<file path="src/rtl/ex_mdu.sv">
// ex_mdu: MIPS execute stage. Single-cycle logic/shift/move/arith results,
// plus an iterative restoring divider that stalls the pipeline until the
// HI/LO write is ready. Flush or reset cancels an in-flight divide.
module ex_mdu #(
   parameter  int DW = 32,
   parameter  int AW = 5,
   localparam int SW = $clog2(DW)
) (
   input  logic          clk,
   input  logic          rst,
   input  logic [7:0]    aluop_i,
   input  logic [2:0]    alusel_i,
   input  logic [DW-1:0] reg1_i,
   input  logic [DW-1:0] reg2_i,
   input  logic [AW-1:0] wd_i,
   input  logic          wreg_i,
   input  logic [DW-1:0] hi_i,
   input  logic [DW-1:0] lo_i,
   input  logic          flush_i,
   output logic [AW-1:0] wd_o,
   output logic          wreg_o,
   output logic [DW-1:0] wdata_o,
   output logic          whilo_o,
   output logic [DW-1:0] hi_o,
   output logic [DW-1:0] lo_o,
   output logic          stallreq_o
);

   localparam logic [7:0] OP_AND  = 8'b00100100;
   localparam logic [7:0] OP_OR   = 8'b00100101;
   localparam logic [7:0] OP_XOR  = 8'b00100110;
   localparam logic [7:0] OP_NOR  = 8'b00100111;
   localparam logic [7:0] OP_SLL  = 8'b01111100;
   localparam logic [7:0] OP_SRL  = 8'b00000010;
   localparam logic [7:0] OP_SRA  = 8'b00000011;
   localparam logic [7:0] OP_ADDU = 8'b00100001;
   localparam logic [7:0] OP_SUBU = 8'b00100011;
   localparam logic [7:0] OP_SLT  = 8'b00101010;
   localparam logic [7:0] OP_SLTU = 8'b00101011;
   localparam logic [7:0] OP_MFHI = 8'b00010000;
   localparam logic [7:0] OP_MFLO = 8'b00010010;
   localparam logic [7:0] OP_DIV  = 8'b00011010;
   localparam logic [7:0] OP_DIVU = 8'b00011011;

   localparam logic [2:0] SEL_LOGIC = 3'b001;
   localparam logic [2:0] SEL_SHIFT = 3'b010;
   localparam logic [2:0] SEL_MOVE  = 3'b011;
   localparam logic [2:0] SEL_ARITH = 3'b100;

   typedef enum logic [1:0] {S_IDLE, S_BUSY, S_DONE} state_t;

   // Two's-complement magnitude when the operand is treated as signed.
   function automatic logic [DW-1:0] mag(input logic [DW-1:0] v, input logic is_signed);
      return (is_signed && v[DW-1]) ? -v : v;
   endfunction

   // Restore the sign of an unsigned divider result.
   function automatic logic [DW-1:0] apply_sign(input logic [DW-1:0] v, input logic neg);
      return neg ? -v : v;
   endfunction

   state_t               state, state_nxt;
   logic [SW-1:0]        cnt;
   logic [DW-1:0]        dvd, dvs, rem, res_hi, res_lo;
   logic                 neg_q, neg_r;
   logic [DW:0]          rem_sh, diff;
   logic [DW-1:0]        step_rem, step_quo;
   logic [DW-1:0]        logic_res, shift_res, move_res, arith_res, alu_res;
   logic signed [DW-1:0] r1_s, r2_s;

   wire [SW-1:0] sh         = reg1_i[SW-1:0];
   wire          is_div     = (aluop_i == OP_DIV) || (aluop_i == OP_DIVU);
   wire          signed_div = (aluop_i == OP_DIV);
   wire          div_zero   = (reg2_i == '0);
   wire          issue      = (state == S_IDLE) && is_div && !flush_i;
   wire          last       = (cnt == SW'(DW - 1));

   assign r1_s = reg1_i;
   assign r2_s = reg2_i;

   // Single-cycle results per class; unknown opcodes leave their class at zero.
   always_comb begin
      logic_res = '0;
      shift_res = '0;
      move_res  = '0;
      arith_res = '0;
      case (aluop_i)
         OP_AND:  logic_res = reg1_i & reg2_i;
         OP_OR:   logic_res = reg1_i | reg2_i;
         OP_XOR:  logic_res = reg1_i ^ reg2_i;
         OP_NOR:  logic_res = ~(reg1_i | reg2_i);
         OP_SLL:  shift_res = reg2_i << sh;
         OP_SRL:  shift_res = reg2_i >> sh;
         OP_SRA:  shift_res = r2_s >>> sh;
         OP_MFHI: move_res  = hi_i;
         OP_MFLO: move_res  = lo_i;
         OP_ADDU: arith_res = reg1_i + reg2_i;
         OP_SUBU: arith_res = reg1_i - reg2_i;
         OP_SLT:  arith_res = {{(DW-1){1'b0}}, (r1_s < r2_s)};
         OP_SLTU: arith_res = {{(DW-1){1'b0}}, (reg1_i < reg2_i)};
         default: ;
      endcase
      case (alusel_i)
         SEL_LOGIC: alu_res = logic_res;
         SEL_SHIFT: alu_res = shift_res;
         SEL_MOVE:  alu_res = move_res;
         SEL_ARITH: alu_res = arith_res;
         default:   alu_res = '0;
      endcase
   end

   // One restoring step: shift the next dividend bit in, keep the difference if non-negative.
   always_comb begin
      rem_sh = {rem, dvd[DW-1]};
      diff   = rem_sh - {1'b0, dvs};
      if (!diff[DW]) begin
         step_rem = diff[DW-1:0];
         step_quo = {dvd[DW-2:0], 1'b1};
      end else begin
         step_rem = rem_sh[DW-1:0];
         step_quo = {dvd[DW-2:0], 1'b0};
      end
   end

   // Divider state register.
   always_ff @(posedge clk or negedge rst) begin
      if (!rst) state <= S_IDLE;
      else      state <= state_nxt;
   end

   // Divider next-state: flush abandons BUSY/DONE, DONE always returns to IDLE.
   always_comb begin
      state_nxt = state;
      case (state)
         S_IDLE: if (issue) state_nxt = div_zero ? S_DONE : S_BUSY;
         S_BUSY: begin
            if (flush_i)   state_nxt = S_IDLE;
            else if (last) state_nxt = S_DONE;
         end
         S_DONE:  state_nxt = S_IDLE;
         default: state_nxt = S_IDLE;
      endcase
   end

   // Divider datapath: latch magnitudes on issue, iterate in BUSY, capture signed results.
   always_ff @(posedge clk or negedge rst) begin
      if (!rst) begin
         dvd    <= '0;
         dvs    <= '0;
         rem    <= '0;
         cnt    <= '0;
         neg_q  <= 1'b0;
         neg_r  <= 1'b0;
         res_hi <= '0;
         res_lo <= '0;
      end else begin
         case (state)
            S_IDLE: begin
               if (issue && div_zero) begin
                  res_hi <= reg1_i;
                  res_lo <= '1;
               end else if (issue) begin
                  dvd   <= mag(reg1_i, signed_div);
                  dvs   <= mag(reg2_i, signed_div);
                  rem   <= '0;
                  cnt   <= '0;
                  neg_q <= signed_div && (reg1_i[DW-1] ^ reg2_i[DW-1]);
                  neg_r <= signed_div && reg1_i[DW-1];
               end
            end
            S_BUSY: begin
               if (!flush_i) begin
                  rem <= step_rem;
                  dvd <= step_quo;
                  cnt <= cnt + SW'(1);
                  if (last) begin
                     res_lo <= apply_sign(step_quo, neg_q);
                     res_hi <= apply_sign(step_rem, neg_r);
                  end
               end
            end
            default: ;
         endcase
      end
   end

   // Outputs: everything is held at zero while reset is asserted.
   always_comb begin
      wd_o       = '0;
      wreg_o     = 1'b0;
      wdata_o    = '0;
      whilo_o    = 1'b0;
      hi_o       = '0;
      lo_o       = '0;
      stallreq_o = 1'b0;
      if (rst) begin
         wd_o    = wd_i;
         wreg_o  = wreg_i && !is_div;
         wdata_o = alu_res;
         case (state)
            S_IDLE: stallreq_o = issue;
            S_BUSY: stallreq_o = 1'b1;
            S_DONE: begin
               if (!flush_i) begin
                  whilo_o = 1'b1;
                  hi_o    = res_hi;
                  lo_o    = res_lo;
               end
            end
            default: ;
         endcase
      end
   end

endmodule

</file>
<file path="config.mk">
export PLATFORM = asap7
export DESIGN_NAME = ex_mdu
export DESIGN_NICKNAME = d
export VERILOG_FILES = /design/src/rtl/ex_mdu.sv
export SDC_FILE = /design/constraint.sdc
export NUM_CORES = 1
export LEC_CHECK = 0
export BUFFER_PORTS_ARGS = -buffer_cell BUFx2_ASAP7_75t_R
export CORE_ASPECT_RATIO = 1.5
export CORE_MARGIN = 0.75
export CORE_UTILIZATION = 30
export CORNER = TC
export CTS_CLUSTER_SIZE = 8
export DETAILED_ROUTE_END_ITERATION = 16
export GPL_TIMING_DRIVEN = 0
export SETUP_SLACK_MARGIN = 50.0
export SYNTH_ARGS = -nofsm -noshare
export SYNTH_HDL_FRONTEND = slang
export SYNTH_SLANG_ARGS = --single-unit
</file>
<file path="constraint.sdc">
# times in ps, capacitances in fF
create_clock -name clk -period 764 [get_ports clk]
set_clock_uncertainty 15 [all_clocks]
set_input_delay 114.6 -clock clk [delete_from_list [all_inputs] [get_ports clk]]
set_output_delay 114.6 -clock clk [all_outputs]
set_load 10 [all_outputs]
</file>
==> results of run 1 <==
==> registers in the layout, summed over array words and instances, names as in the netlist <==
name / cells
dvd: 32
dvs: 32
rem: 32
res_hi: 32
res_lo: 32
cnt: 5
state: 2
neg_q: 1
neg_r: 1
==> power by group through the flow <==
stage | combinational (mW) | clock [mW] | sequential [mW]
after floorplan | 0.754 | 0 | 0.290
after global placement | 0.897 | 0 | 0.302
after detailed placement | 0.901 | 0 | 0.300
after CTS | 0.913 | 0.386 | 0.295
after global routing | 0.955 | 0.396 | 0.298
final | 0.932 | 0.384 | 0.296
==> cells by family (layout without fill, tap and decap cells) <==
family,count (synthesis),after routing,synth area share [%]
adders and majority gates,104,104,3.73
buffers and inverters,485,788,8.01
and+or+nand+nor,1077,1077,26.0
DFF,169,169,17.1
xor gates and xnor gates,252,252,10.8
AOI/OAI and AO/OA,1136,1136,34.3
other,1,169,0.0117
==> cells in the final DEF, fill, tap and decap left out, drive strengths merged, types with 27 or more instances in the layout <==
master     count
TIEHI        169
INV          225
OAI21         71
XNOR2        210
NAND2        184
AO32          54
OR4           27
OA21         178
OA211        184
AND2         235
AO21         376
BUF          556
XOR2          42
MAJ          100
AND4          40
AOI21         96
AND3         113
AO221         48
NOR2         193
DFFASRHQN    169
OR2           96
OR3          152
==> critical path, stage by stage <==
cell and delay, ps:
BUFx12f 14, BUFx12f 16, BUFx12f 16, BUFx12f 16
BUFx12f 17, AND2x4 19, FAx1 20, INVx1 23
FAx1 31, INVx1 17, MAJx2 30, MAJx2 29
AO21x2 29, AO21x1 22, AND2x2 24, AO221x1 41
AO21x2 35, AO21x2 32, OR2x2 28, AND3x1 18
OA21x2 25, OA21x2 26, BUFx6f 23
==> routing by layer <==
metal	share of wire [%]	vias to the layer above	wire length [um]
M1	-	12200	-
M2	31	19800	4730
M3	50	2889	7550
M4	11	497	1630
M5	7.6	14	1140
M6	0.11	8	17
M7	0.30	-	46
==> layout make-up <==
cell class | count | area (um2)
fill | 6170 | 805
multi-input combinational | 2569 | 281
sequential | 169 | 64.1
timing repair buffer | 271 | 24.4
buffer | 268 | 21.8
tap | 398 | 11.6
inverter | 217 | 9.56
tie | 169 | 7.39
clock buffer | 17 | 7.32
clock inverter | 15 | 3.44
==> worst paths after layout <==
path | slack (ps) | cells past startpoint | endpoint
worst min register to register | 44 | 1 | res_lo[22]$_DFFE_PN0P_
worst max-delay path | -39 | 23 | wdata_o[27]
max in group asynchronous | 491 | 3 | dvd[18]$_DFFE_PN0P_
min in group asynchronous | 44 | 1 | rem[19]$_DFFE_PN0P_
worst min-delay path | 44 | 1 | res_lo[22]$_DFFE_PN0P_
worst max register to register | 70 | 16 | res_hi[28]$_DFFE_PN0P_
==> per-stage QoR <==
stage | hold WS [ps] | std cells | setup TNS [ps]
detailed placement | 42.6 | 4017 | -1370
global placement | 42.8 | 4015 | -9712
finish | 43.6 | 4093 | -356
CTS | 42.2 | 4081 | -303
floorplan | 40.5 | 3392 | -35.4
global route | 42.9 | 4093 | -499
==> timing repair <==
item,CTS,global route
hold buffers,0,0
pin swaps,44,42
gates cloned,0,0
endpoints found under the hold margin,0,0
setup endpoints to repair,30,37
setup buffers,32,12
gates resized for setup,106,19
==> flow_metrics.env, run 1 <==
export IMPL_synth_cells=3224
export IMPL_cts_sink_count=169
export IMPL_critical_path_startpoint_type="input port"
export IMPL_setup_worst_path_start="reg1_i[0]"
export IMPL_final_report_setup_violation_count=17
export IMPL_design_final_nets=3834
export IMPL_worst_setup_hold_path_clk_slew_ps=14
export IMPL_htree_num_levels=4
export IMPL_grt_pass1_wl_mm=20.6
export IMPL_power_total_mw=1.61
export IMPL_chipHeight_um=44.7
export IMPL_power_density_cell_area_mw_per_mm2=3750
export IMPL_slew_limit_headroom_pct=50.4
export IMPL_maxClockFrequency_mhz=1240
export IMPL_postSynth_asyncResetShare_pct=100
export IMPL_track_usage_pct=12.8
export IMPL_worst_ir_drop_vdd_v=0.00291
export IMPL_power_sequential_fraction_pct=18.4
export IMPL_unrepaired_setup_endpoints_after_global_routing="yes"
export IMPL_n_antenna_cell=0
export IMPL_post_route_min_period_ps=803
export IMPL_worstHoldStart="res_lo[22]$_DFFE_PN0P_"
export IMPL_power_frac_comb_pct=57.8
export IMPL_setup_worst_path_class="in -> out"
export IMPL_synth_cell_area_um2=374
export IMPL_max_slew_worst_pin_slew_ps=159
export IMPL_synth_yosys_warnings=1
export IMPL_violations="negative setup slack"
export IMPL_top_cells_by_area_synth="DFFASRHQNx1 17%, XNOR2x2 8.9%, AO21x1 8.8%"
export IMPL_yosys_area_top_type_share_pct=17.1
export IMPL_flow_area_growth_from_synthesis_pct=15.1
export IMPL_synth_sequential_area_ratio_pct=17.1
export IMPL_status="finished, violations left"
export IMPL_synth_lib_cells_used_distinct=48
export IMPL_cts_path_max_buffers=2
export IMPL_io_pin_count=252
export IMPL_gp_routability_congestion=0.675
export IMPL_timing_final_hold_violations=0
export IMPL_synth_ff_latch_count=169
export IMPL_global_route_layer_with_the_greatest_usage="M3"
export IMPL_antenna_violating_nets_post_route=0
export IMPL_yosys_top_cells_count="376 x AO21x1, 242 x BUFx2, 235 x AND2x2, 216 x INVx1, 208 x XNOR2x2"
export IMPL_sw_share_pct=42.5
export IMPL_share_clk_of_total_power_pct=23.8
export IMPL_power_leakage_nw=375
export IMPL_switchingPower_mw=0.685
export IMPL_postLayoutCoreUtil_pct=34.8
export IMPL_io_buffer_count=225
export IMPL_worst_ep_required_time_ps=634
export IMPL_fp_dieArea_mm2=0.00136
export IMPL_remaining_drcs=0
export IMPL_final_cycle_utilization_of_the_critical_path_pct=105
export IMPL_hpwl_reported_at_the_end_of_detailed_placement_mm=12.5
export IMPL_start_util_pct=30.2
export IMPL_tritoncts="built"
export IMPL_wl_per_cell_um=3.69
export IMPL_drive_gt1_share_pct=45.7
export IMPL_total_vias_in_the_final_route=35400
export IMPL_groute_layer_m4_usage_pct=3.27
export IMPL_cts_root_buf="BUFx16f"
export IMPL_worst_skew_pair_late_latency_ps=73
export IMPL_rows=159
export IMPL_core_mm2=0.00124
export IMPL_synth_top_cell_by_area="DFFASRHQNx1"
export IMPL_number_of_clock_buffers_inserted_by_tritoncts=17
export IMPL_globalRoutem3Util_pct=27.5
export IMPL_chipWidth_um=30.3
export IMPL_dr_pass1_iters=4
export IMPL_dpl_cell_area_um2=411
export IMPL_route_final_wire_length_mm=15.1
export IMPL_globalRoute_totalOverflow=0
export IMPL_max_slew_violation_total_from_the_final_report=0
export IMPL_worst_path_max_fanout=4
export IMPL_preCtsSetupSlack_ps=-93.5
export IMPL_drt_first_iter_violations=825
export IMPL_fin_area_um2=430
export IMPL_timing_critical_path_arrival_ps=674
export IMPL_grtUsagem2_pct=25.2
export IMPL_p_int_mw=0.926
export IMPL_yosysMostFrequentCell="AO21x1"
export IMPL_timing_rr_start="dvs[0]$_DFFE_PN0P_"
export IMPL_fin_ws_ps=-39.3
export IMPL_post_synth_cell_area_avg_um2=0.116
export IMPL_dominant_synthesized_flop_cell="DFFASRHQNx1"
export IMPL_number_of_global_route_vias_before_repair=30100
export IMPL_category_of_the_worst_setup_path_capture_point="output pin"
export IMPL_holdCritPathClass="reg -> reg"
export IMPL_grt_max_degree=64
export IMPL_vias_per_cell=8.64
export IMPL_cap_violations=0
Power figures use the tool's default switching activity.
==> run 2, diff against run 1 <==
- BUFFER_PORTS_ARGS: -buffer_cell BUFx2_ASAP7_75t_R -> unset
- DONT_BUFFER_PORTS: unset -> 1
- GPL_TIMING_DRIVEN: 0 -> unset
- clock period: 764 -> 940 ps (I/O delays scaled with it)
==> run 2 against run 1 <==
Effect of this change:
- the run ends with max-slew violations unresolved
- final area shrank 10%
- register-to-register slack gained 86 ps
- wire length shrank 16%
- sequential power shrank 17%
- setup slack gained 81 ps
- global-route usage shrank 2.1 points
- via count shrank 9.6%
- final cell count shrank 12%
- clock power shrank 20%
- first-iteration DRC count shrank 9.3%
- critical endpoint unchanged
==> flow_metrics.env, run 2 (same netlist as run 1, synthesis figures left out) <==
export IMPL_core_mm2=0.00124
export IMPL_power_sequential_fraction_pct=20.3
export IMPL_wl_per_cell_um=3.53
export IMPL_post_route_min_period_ps=899
export IMPL_io_pin_count=252
export IMPL_worst_skew_pair_late_latency_ps=72
export IMPL_grt_max_degree=101
export IMPL_p_int_mw=0.722
export IMPL_start_util_pct=30.2
export IMPL_max_slew_worst_pin_slew_ps=342
export IMPL_unrepaired_setup_endpoints_after_global_routing="no"
export IMPL_violations="max-slew violations"
export IMPL_number_of_clock_buffers_inserted_by_tritoncts=17
export IMPL_htree_num_levels=4
export IMPL_peak_per_stage_delay_on_the_critical_path_ps=57
export IMPL_timing_critical_path_arrival_ps=743
export IMPL_switchingPower_mw=0.491
export IMPL_finish_cell_count_without_fillers=3582
export IMPL_cts_root_buf="BUFx16f"
export IMPL_ordered_cell_list_for_the_critical_path="AND2x4 > FAx1 > INVx1 > FAx1 > INVx1 > MAJx2 > MAJx2 > AO21x1 > AO21x1 > AND2x2 > AO221x1 > AO21x2 > AO21x1 > OR2x2 > AND3x1 > OA21x2 > OA21x2"
export IMPL_timing_final_hold_violations=0
export IMPL_hpwl_reported_at_the_end_of_detailed_placement_mm=9.76
export IMPL_gp_routability_congestion=0.654
export IMPL_route_final_wire_length_mm=12.6
export IMPL_worst_hold_margin_ps=43.7
export IMPL_total_vias_in_the_final_route=32000
export IMPL_maxClockFrequency_mhz=1110
export IMPL_setup_worst_path_start="reg1_i[0]"
export IMPL_final_cycle_utilization_of_the_critical_path_pct=95.6
export IMPL_critPathMostFrequentCell="AO21x1"
export IMPL_totalNegativeSetupSlack_ps=0
export IMPL_fp_dieArea_mm2=0.00136
export IMPL_cts_path_max_buffers=2
export IMPL_worstReg2RegEnd="res_hi[28]$_DFFE_PN0P_"
export IMPL_power_density_cell_area_mw_per_mm2=3140
export IMPL_critical_path_startpoint_type="input port"
export IMPL_power_leakage_nw=308
export IMPL_rows=159
export IMPL_m3_wirelength_mm=6.33
export IMPL_dpl_cell_area_um2=375
export IMPL_max_slew_violation_total_from_the_final_report=31
export IMPL_worst_r2r_path_depth=14
export IMPL_slew_limit_headroom_pct=-6.78
export IMPL_share_clk_of_total_power_pct=25.5
export IMPL_final_report_setup_violation_count=0
export IMPL_number_of_global_route_vias_before_repair=27400
export IMPL_hold_path_end="res_lo[28]$_DFFE_PN0P_"
export IMPL_worstHoldStart="res_lo[28]$_DFFE_PN0P_"
export IMPL_drive_gt1_share_pct=36.6
export IMPL_category_of_the_worst_setup_path_capture_point="output pin"
export IMPL_n_antenna_cell=0
export IMPL_cpMaxStageDelayCell="AND2x4"
export IMPL_dr_pass1_iters=4
export IMPL_track_usage_pct=10.8
export IMPL_worst_path_max_fanout=97
export IMPL_vias_per_cell=8.92
export IMPL_remaining_drcs=0
export IMPL_worst_ir_drop_vdd_v=0.00214
export IMPL_cts_sink_count=169
export IMPL_flow_area_growth_from_synthesis_pct=3.32
export IMPL_antenna_violating_nets_post_route=0
export IMPL_io_buffer_count=0
export IMPL_timing_rr_start="dvs[18]$_DFFE_PN0P_"
export IMPL_setup_worst_path_class="in -> out"
export IMPL_drt_first_iter_violations=748
export IMPL_sw_share_pct=40.4
export IMPL_detailroute_wirelength_m4_mm=1.55
export IMPL_worst_setup_hold_path_clk_slew_ps=15
export IMPL_status="finished, violations left"
export IMPL_mostFrequentLayoutCell="AO21x1"
export IMPL_power_frac_comb_pct=54.2
export IMPL_r2r_setup_slack_ps=156
export IMPL_worst_ep_required_time_ps=784
export IMPL_chipWidth_um=30.3
export IMPL_grt_pass1_wl_mm=17.7
export IMPL_tritoncts="built"
export IMPL_chipHeight_um=44.7
export IMPL_m2_layer_wirelength_in_the_final_routing_mm=4.18
export IMPL_power_total_mw=1.21
export IMPL_design_final_nets=3323
export IMPL_hold_path_cell_count=1
export IMPL_cap_violations=0
export IMPL_globalRoute_totalOverflow=0
export IMPL_place_detailed_instances=3548
export IMPL_holdCritPathClass="reg -> reg"
export IMPL_layout_common_cells="375 x AO21x1, 234 x AND2x2, 216 x INVx1"
export IMPL_fin_area_um2=386
==> run 2: power by group through the flow <==
stage,Clock [mW],Combinational [mW],Sequential (mW)
floorplan,0,0.611,0.236
finish,0.309,0.657,0.247
CTS,0.311,0.650,0.246
global placement,0,0.646,0.249
global route,0.318,0.680,0.249
detailed placement,0,0.649,0.249
==> run 2: layer usage <==
metal | vias to the layer above | part of all wire [%] | global-route usage (%)
M7 | - | 0.20 | 0.175
M6 | 6 | 0.055 | 0.0500
M5 | 8 | 4.2 | 3.04
M4 | 249 | 12 | 3.02
M3 | 2409 | 50 | 23.0
M2 | 18100 | 33 | 22.9
M1 | 11200 | - | -
==> run 2: worst max-delay path, delay by kind of cell <==
family | cells | cell delay [ps]
compound gates | 7 | 234
fa+ha+maj | 4 | 117
buf+inv | 2 | 44
simple gates | 4 | 128
==> run 2: worst max-delay path by stage <==
stage / end / slack (ps) / cells past startpoint
after detailed placement: wdata_o[27] / 84 / 17
final: wdata_o[27] / 41 / 17
after global placement: wdata_o[27] / 81 / 17
after global routing: wdata_o[27] / 60 / 17
after floorplan: wdata_o[29] / 51 / 22
after CTS: wdata_o[27] / 81 / 17
==> run 2: repair_timing <==
action                                  CTS  global route
hold buffers                              0             0
resized for setup                         0             1
endpoints found under the setup margin    0             4
setup buffers                             0             2
==> run 2: final cells by class <==
type,instances,area (um2)
Sequential cell,169,64.1
Multi-Input combinational cell,2569,280
Fill cell,5950,850
Clock inverter,15,3.57
Tap cell,398,11.6
Clock buffer,17,7.32
Inverter,217,9.51
Tie cell,169,7.39
Timing Repair Buffer,28,2.92
==> run 2: per-stage QoR <==
stage	util, %	worst slack [ps]
final	31.2	41.3
after detailed placement	30.3	83.9
after global placement	30.3	81.3
after floorplan	-	51.5
after CTS	31.2	81.3
after global routing	31.2	59.7
==> run 3, diff against run 2 <==
- ABC_AREA: unset -> 1
- CORE_MARGIN: 0.75 -> 2
==> run 3 against run 2 <==
Effect of this change:
- the flow now finishes without violations
- sequential power shrank 16%
- count of clock-buffer cells in the layout rose by 2
- fmax increased by 17%
- via count grew 7.8%
- setup slack better by 130 ps
- utilization is 0.24 points higher
- first-iteration DRC count up 16%
- critical path depth is 4 lower
- final cell count is 16% higher
- highest routed layer unchanged
==> flow_metrics.env, run 3 <==
export IMPL_hpwl_reported_at_the_end_of_detailed_placement_mm=11.7
export IMPL_track_usage_pct=10.0
export IMPL_worst_ep_required_time_ps=784
export IMPL_max_slew_violation_total_from_the_final_report=0
export IMPL_timing_rr_start="dvs[1]$_DFFE_PN0P_"
export IMPL_power_sequential_fraction_pct=25.2
export IMPL_post_synth_cell_area_avg_um2=0.106
export IMPL_core_mm2=0.00131
export IMPL_setup_worst_path_class="in -> out"
export IMPL_dominant_synthesized_flop_cell="DFFASRHQNx1"
export IMPL_max_slew_worst_pin_slew_ps=245
export IMPL_ctsHoldBuffers=0
export IMPL_place_detailed_instances=4133
export IMPL_fin_ws_ps=173
export IMPL_dr_pass1_iters=4
export IMPL_synth_fa_ha_area_share_pct=0.205
export IMPL_synth_compound_area_share_pct=36.6
export IMPL_antenna_violating_nets_post_route=0
export IMPL_number_of_global_route_vias_before_repair=29500
export IMPL_cts_repair_resized=0
export IMPL_m2_layer_wirelength_in_the_final_routing_mm=4.58
export IMPL_worst_ir_drop_vdd_v=0.00199
export IMPL_power_density_cell_area_mw_per_mm2=2000
export IMPL_sw_share_pct=38.9
export IMPL_gp_routability_congestion=0.653
export IMPL_remaining_drcs=0
export IMPL_unrepaired_setup_endpoints_after_global_routing="no"
export IMPL_switchingPower_mw=0.322
export IMPL_dpl_cell_area_um2=404
export IMPL_power_frac_comb_pct=38.8
export IMPL_worst_setup_hold_path_clk_slew_ps=14
export IMPL_final_cycle_utilization_of_the_critical_path_pct=81.6
export IMPL_detailroute_wirelength_m4_mm=1.85
export IMPL_io_pin_count=252
export IMPL_final_report_setup_violation_count=0
export IMPL_yosys_area_top_type_share_pct=16.1
export IMPL_cts_path_max_buffers=2
export IMPL_synth_sequential_area_ratio_pct=16.1
export IMPL_worst_path_max_fanout=25
export IMPL_synth_cell_area_um2=397
export IMPL_totalNegativeSetupSlack_ps=0
export IMPL_design_final_nets=3893
export IMPL_chipHeight_um=48.6
export IMPL_worst_skew_pair_late_latency_ps=76
export IMPL_postSynth_asyncResetShare_pct=100
export IMPL_fp_dieArea_mm2=0.00164
export IMPL_layout_common_cells="515 x NOR2x1, 476 x AO21x1, 448 x INVx1"
export IMPL_post_synth_xor_area_fraction_pct=5.85
export IMPL_post_route_min_period_ps=767
export IMPL_synth_lib_cells_used_distinct=45
export IMPL_worst_hold_margin_ps=42.2
export IMPL_timing_critical_path_arrival_ps=611
export IMPL_cts_sink_count=169
export IMPL_power_leakage_nw=346
export IMPL_n_antenna_cell=0
export IMPL_synth_simple_gate_area_share_pct=32.1
export IMPL_cap_violations=0
export IMPL_synth_comb_area_leader="compound AO/OA/AOI/OAI gates"
export IMPL_maxClockFrequency_mhz=1300
export IMPL_m3_wirelength_mm=6.93
export IMPL_synth_yosys_warnings=1
export IMPL_drive_gt1_share_pct=20.4
export IMPL_synth_cells=3738
export IMPL_holdCritPathClass="reg -> reg"
export IMPL_tritoncts="built"
export IMPL_route_final_wire_length_mm=14.2
export IMPL_chipWidth_um=33.7
export IMPL_category_of_the_worst_setup_path_capture_point="output pin"
export IMPL_fin_area_um2=413
export IMPL_htree_num_levels=4
export IMPL_top_cells_by_area_synth="DFFASRHQNx1 16%, NOR2x1 11%, AO21x1 10%"
export IMPL_setup_worst_path_start="aluop_i[6]"
export IMPL_share_clk_of_total_power_pct=36.0
export IMPL_rows=164
export IMPL_start_util_pct=30.3
export IMPL_io_buffer_count=0
export IMPL_number_of_clock_buffers_inserted_by_tritoncts=17
export IMPL_flow_area_growth_from_synthesis_pct=3.97
export IMPL_synth_top_cell_by_area="DFFASRHQNx1"
export IMPL_globalRoute_totalOverflow=0
export IMPL_finish_cell_count_without_fillers=4165
export IMPL_critical_path_startpoint_type="input port"
export IMPL_vias_per_cell=8.27
export IMPL_preCtsSetupSlack_ps=189
export IMPL_wl_per_cell_um=3.42
export IMPL_synth_ff_latch_count=169
export IMPL_slew_limit_headroom_pct=23.4
export IMPL_cts_root_buf="BUFx16f"
export IMPL_timing_final_hold_violations=0
export IMPL_worstHoldStart="res_lo[13]$_DFFE_PN0P_"
export IMPL_total_vias_in_the_final_route=34500
export IMPL_p_int_mw=0.504
export IMPL_grt_max_degree=83
export IMPL_yosys_top_cells_count="515 x NOR2x1, 476 x AO21x1, 452 x INVx1, 342 x AND2x2, 281 x NAND2x1"
export IMPL_mostFrequentLayoutCell="NOR2x1"
export IMPL_grt_pass1_wl_mm=19.8
export IMPL_drt_first_iter_violations=868
export IMPL_yosysMostFrequentCell="NOR2x1"
export IMPL_cts_setup_buffers=0
export IMPL_status="finished, final reports clean"
run 3: changes by cell type after synthesis, sizes merged, moves of 113 or more:
cell   before  now
OA211     184   25
OAI21      71  184
AOI21      96  272
NOR2      193  524
XNOR2     210   42
INV       217  458
run 3: final timing paths:
kind,depth (start not counted),slack (ps),endpoint
worst min register to register,1,42,res_lo[13]$_DFFE_PN0P_
worst min-delay path,1,42,res_lo[13]$_DFFE_PN0P_
min in group asynchronous,1,57,rem[11]$_DFFE_PN0P_
worst max-delay path,13,173,wdata_o[23]
max in group asynchronous,2,684,dvs[9]$_DFFE_PN0P_
worst max register to register,21,204,res_hi[31]$_DFFE_PN0P_
run 3: stage by stage:
stage,power (mW),utilization (%)
6_report,0.826,31.5
2_1_floorplan,0.498,-
4_1_cts,0.826,31.5
3_5_place_dp,0.527,30.7
3_3_place_gp,0.526,30.7
5_1_grt,0.849,31.5
run 3: cell families (layout without fill, tap and decap cells):
kind of cell | after synthesis | in the layout
AO/OA/AOI/OAI | 1341 | 1341
adder cells (fa/ha/maj) | 4 | 4
XOR/XNOR | 145 | 145
other | 1 | 169
buffers and inverters | 669 | 517
flip-flops | 169 | 169
AND/OR/NAND/NOR | 1409 | 1409
run 3: critical path, cell delays in order:
cell and delay, ps:
NOR2x1 16, NAND2x1 19, NOR2x1 29, AND3x1 67, BUFx3 56, AND2x2 62, INVx1 42, OA211x2 44
AO21x1 26, OAI21x1 10, AOI22x1 11, OA21x2 26, AOI21x1 51
run 3: area by class of cell:
| type | count | area (um2) |
|---|---|---|
| Sequential cell | 169 | 64.1 |
| Clock inverter | 13 | 1.94 |
| Multi-Input combinational cell | 2899 | 297 |
| Inverter | 458 | 20.2 |
| Timing Repair Buffer | 27 | 2.95 |
| Clock buffer | 19 | 7.67 |
| Tap cell | 411 | 12.0 |
| Fill cell | 6554 | 900 |
| Tie cell | 169 | 7.39 |
run 3: power groups by stage:
stage               sequential [mW]  combinational, mW  clock, mW
finish                        0.208              0.321      0.298
global route                  0.210              0.332      0.307
CTS                           0.208              0.317      0.301
detailed placement            0.211              0.316          0
global placement              0.211              0.315          0
floorplan                     0.201              0.297          0
run 3: routing by layer:
| layer | vias to the layer above | part of all wire [%] | track usage, % |
|---|---|---|---|
| M5 | 11 | 6.0 | 3.97 |
| M2 | 19100 | 32 | 20.3 |
| M4 | 352 | 13 | 3.81 |
| M6 | 4 | 0.049 | 0 |
| M7 | - | 0.098 | 0.0838 |
| M1 | 12400 | - | - |
| M3 | 2628 | 49 | 20.6 |
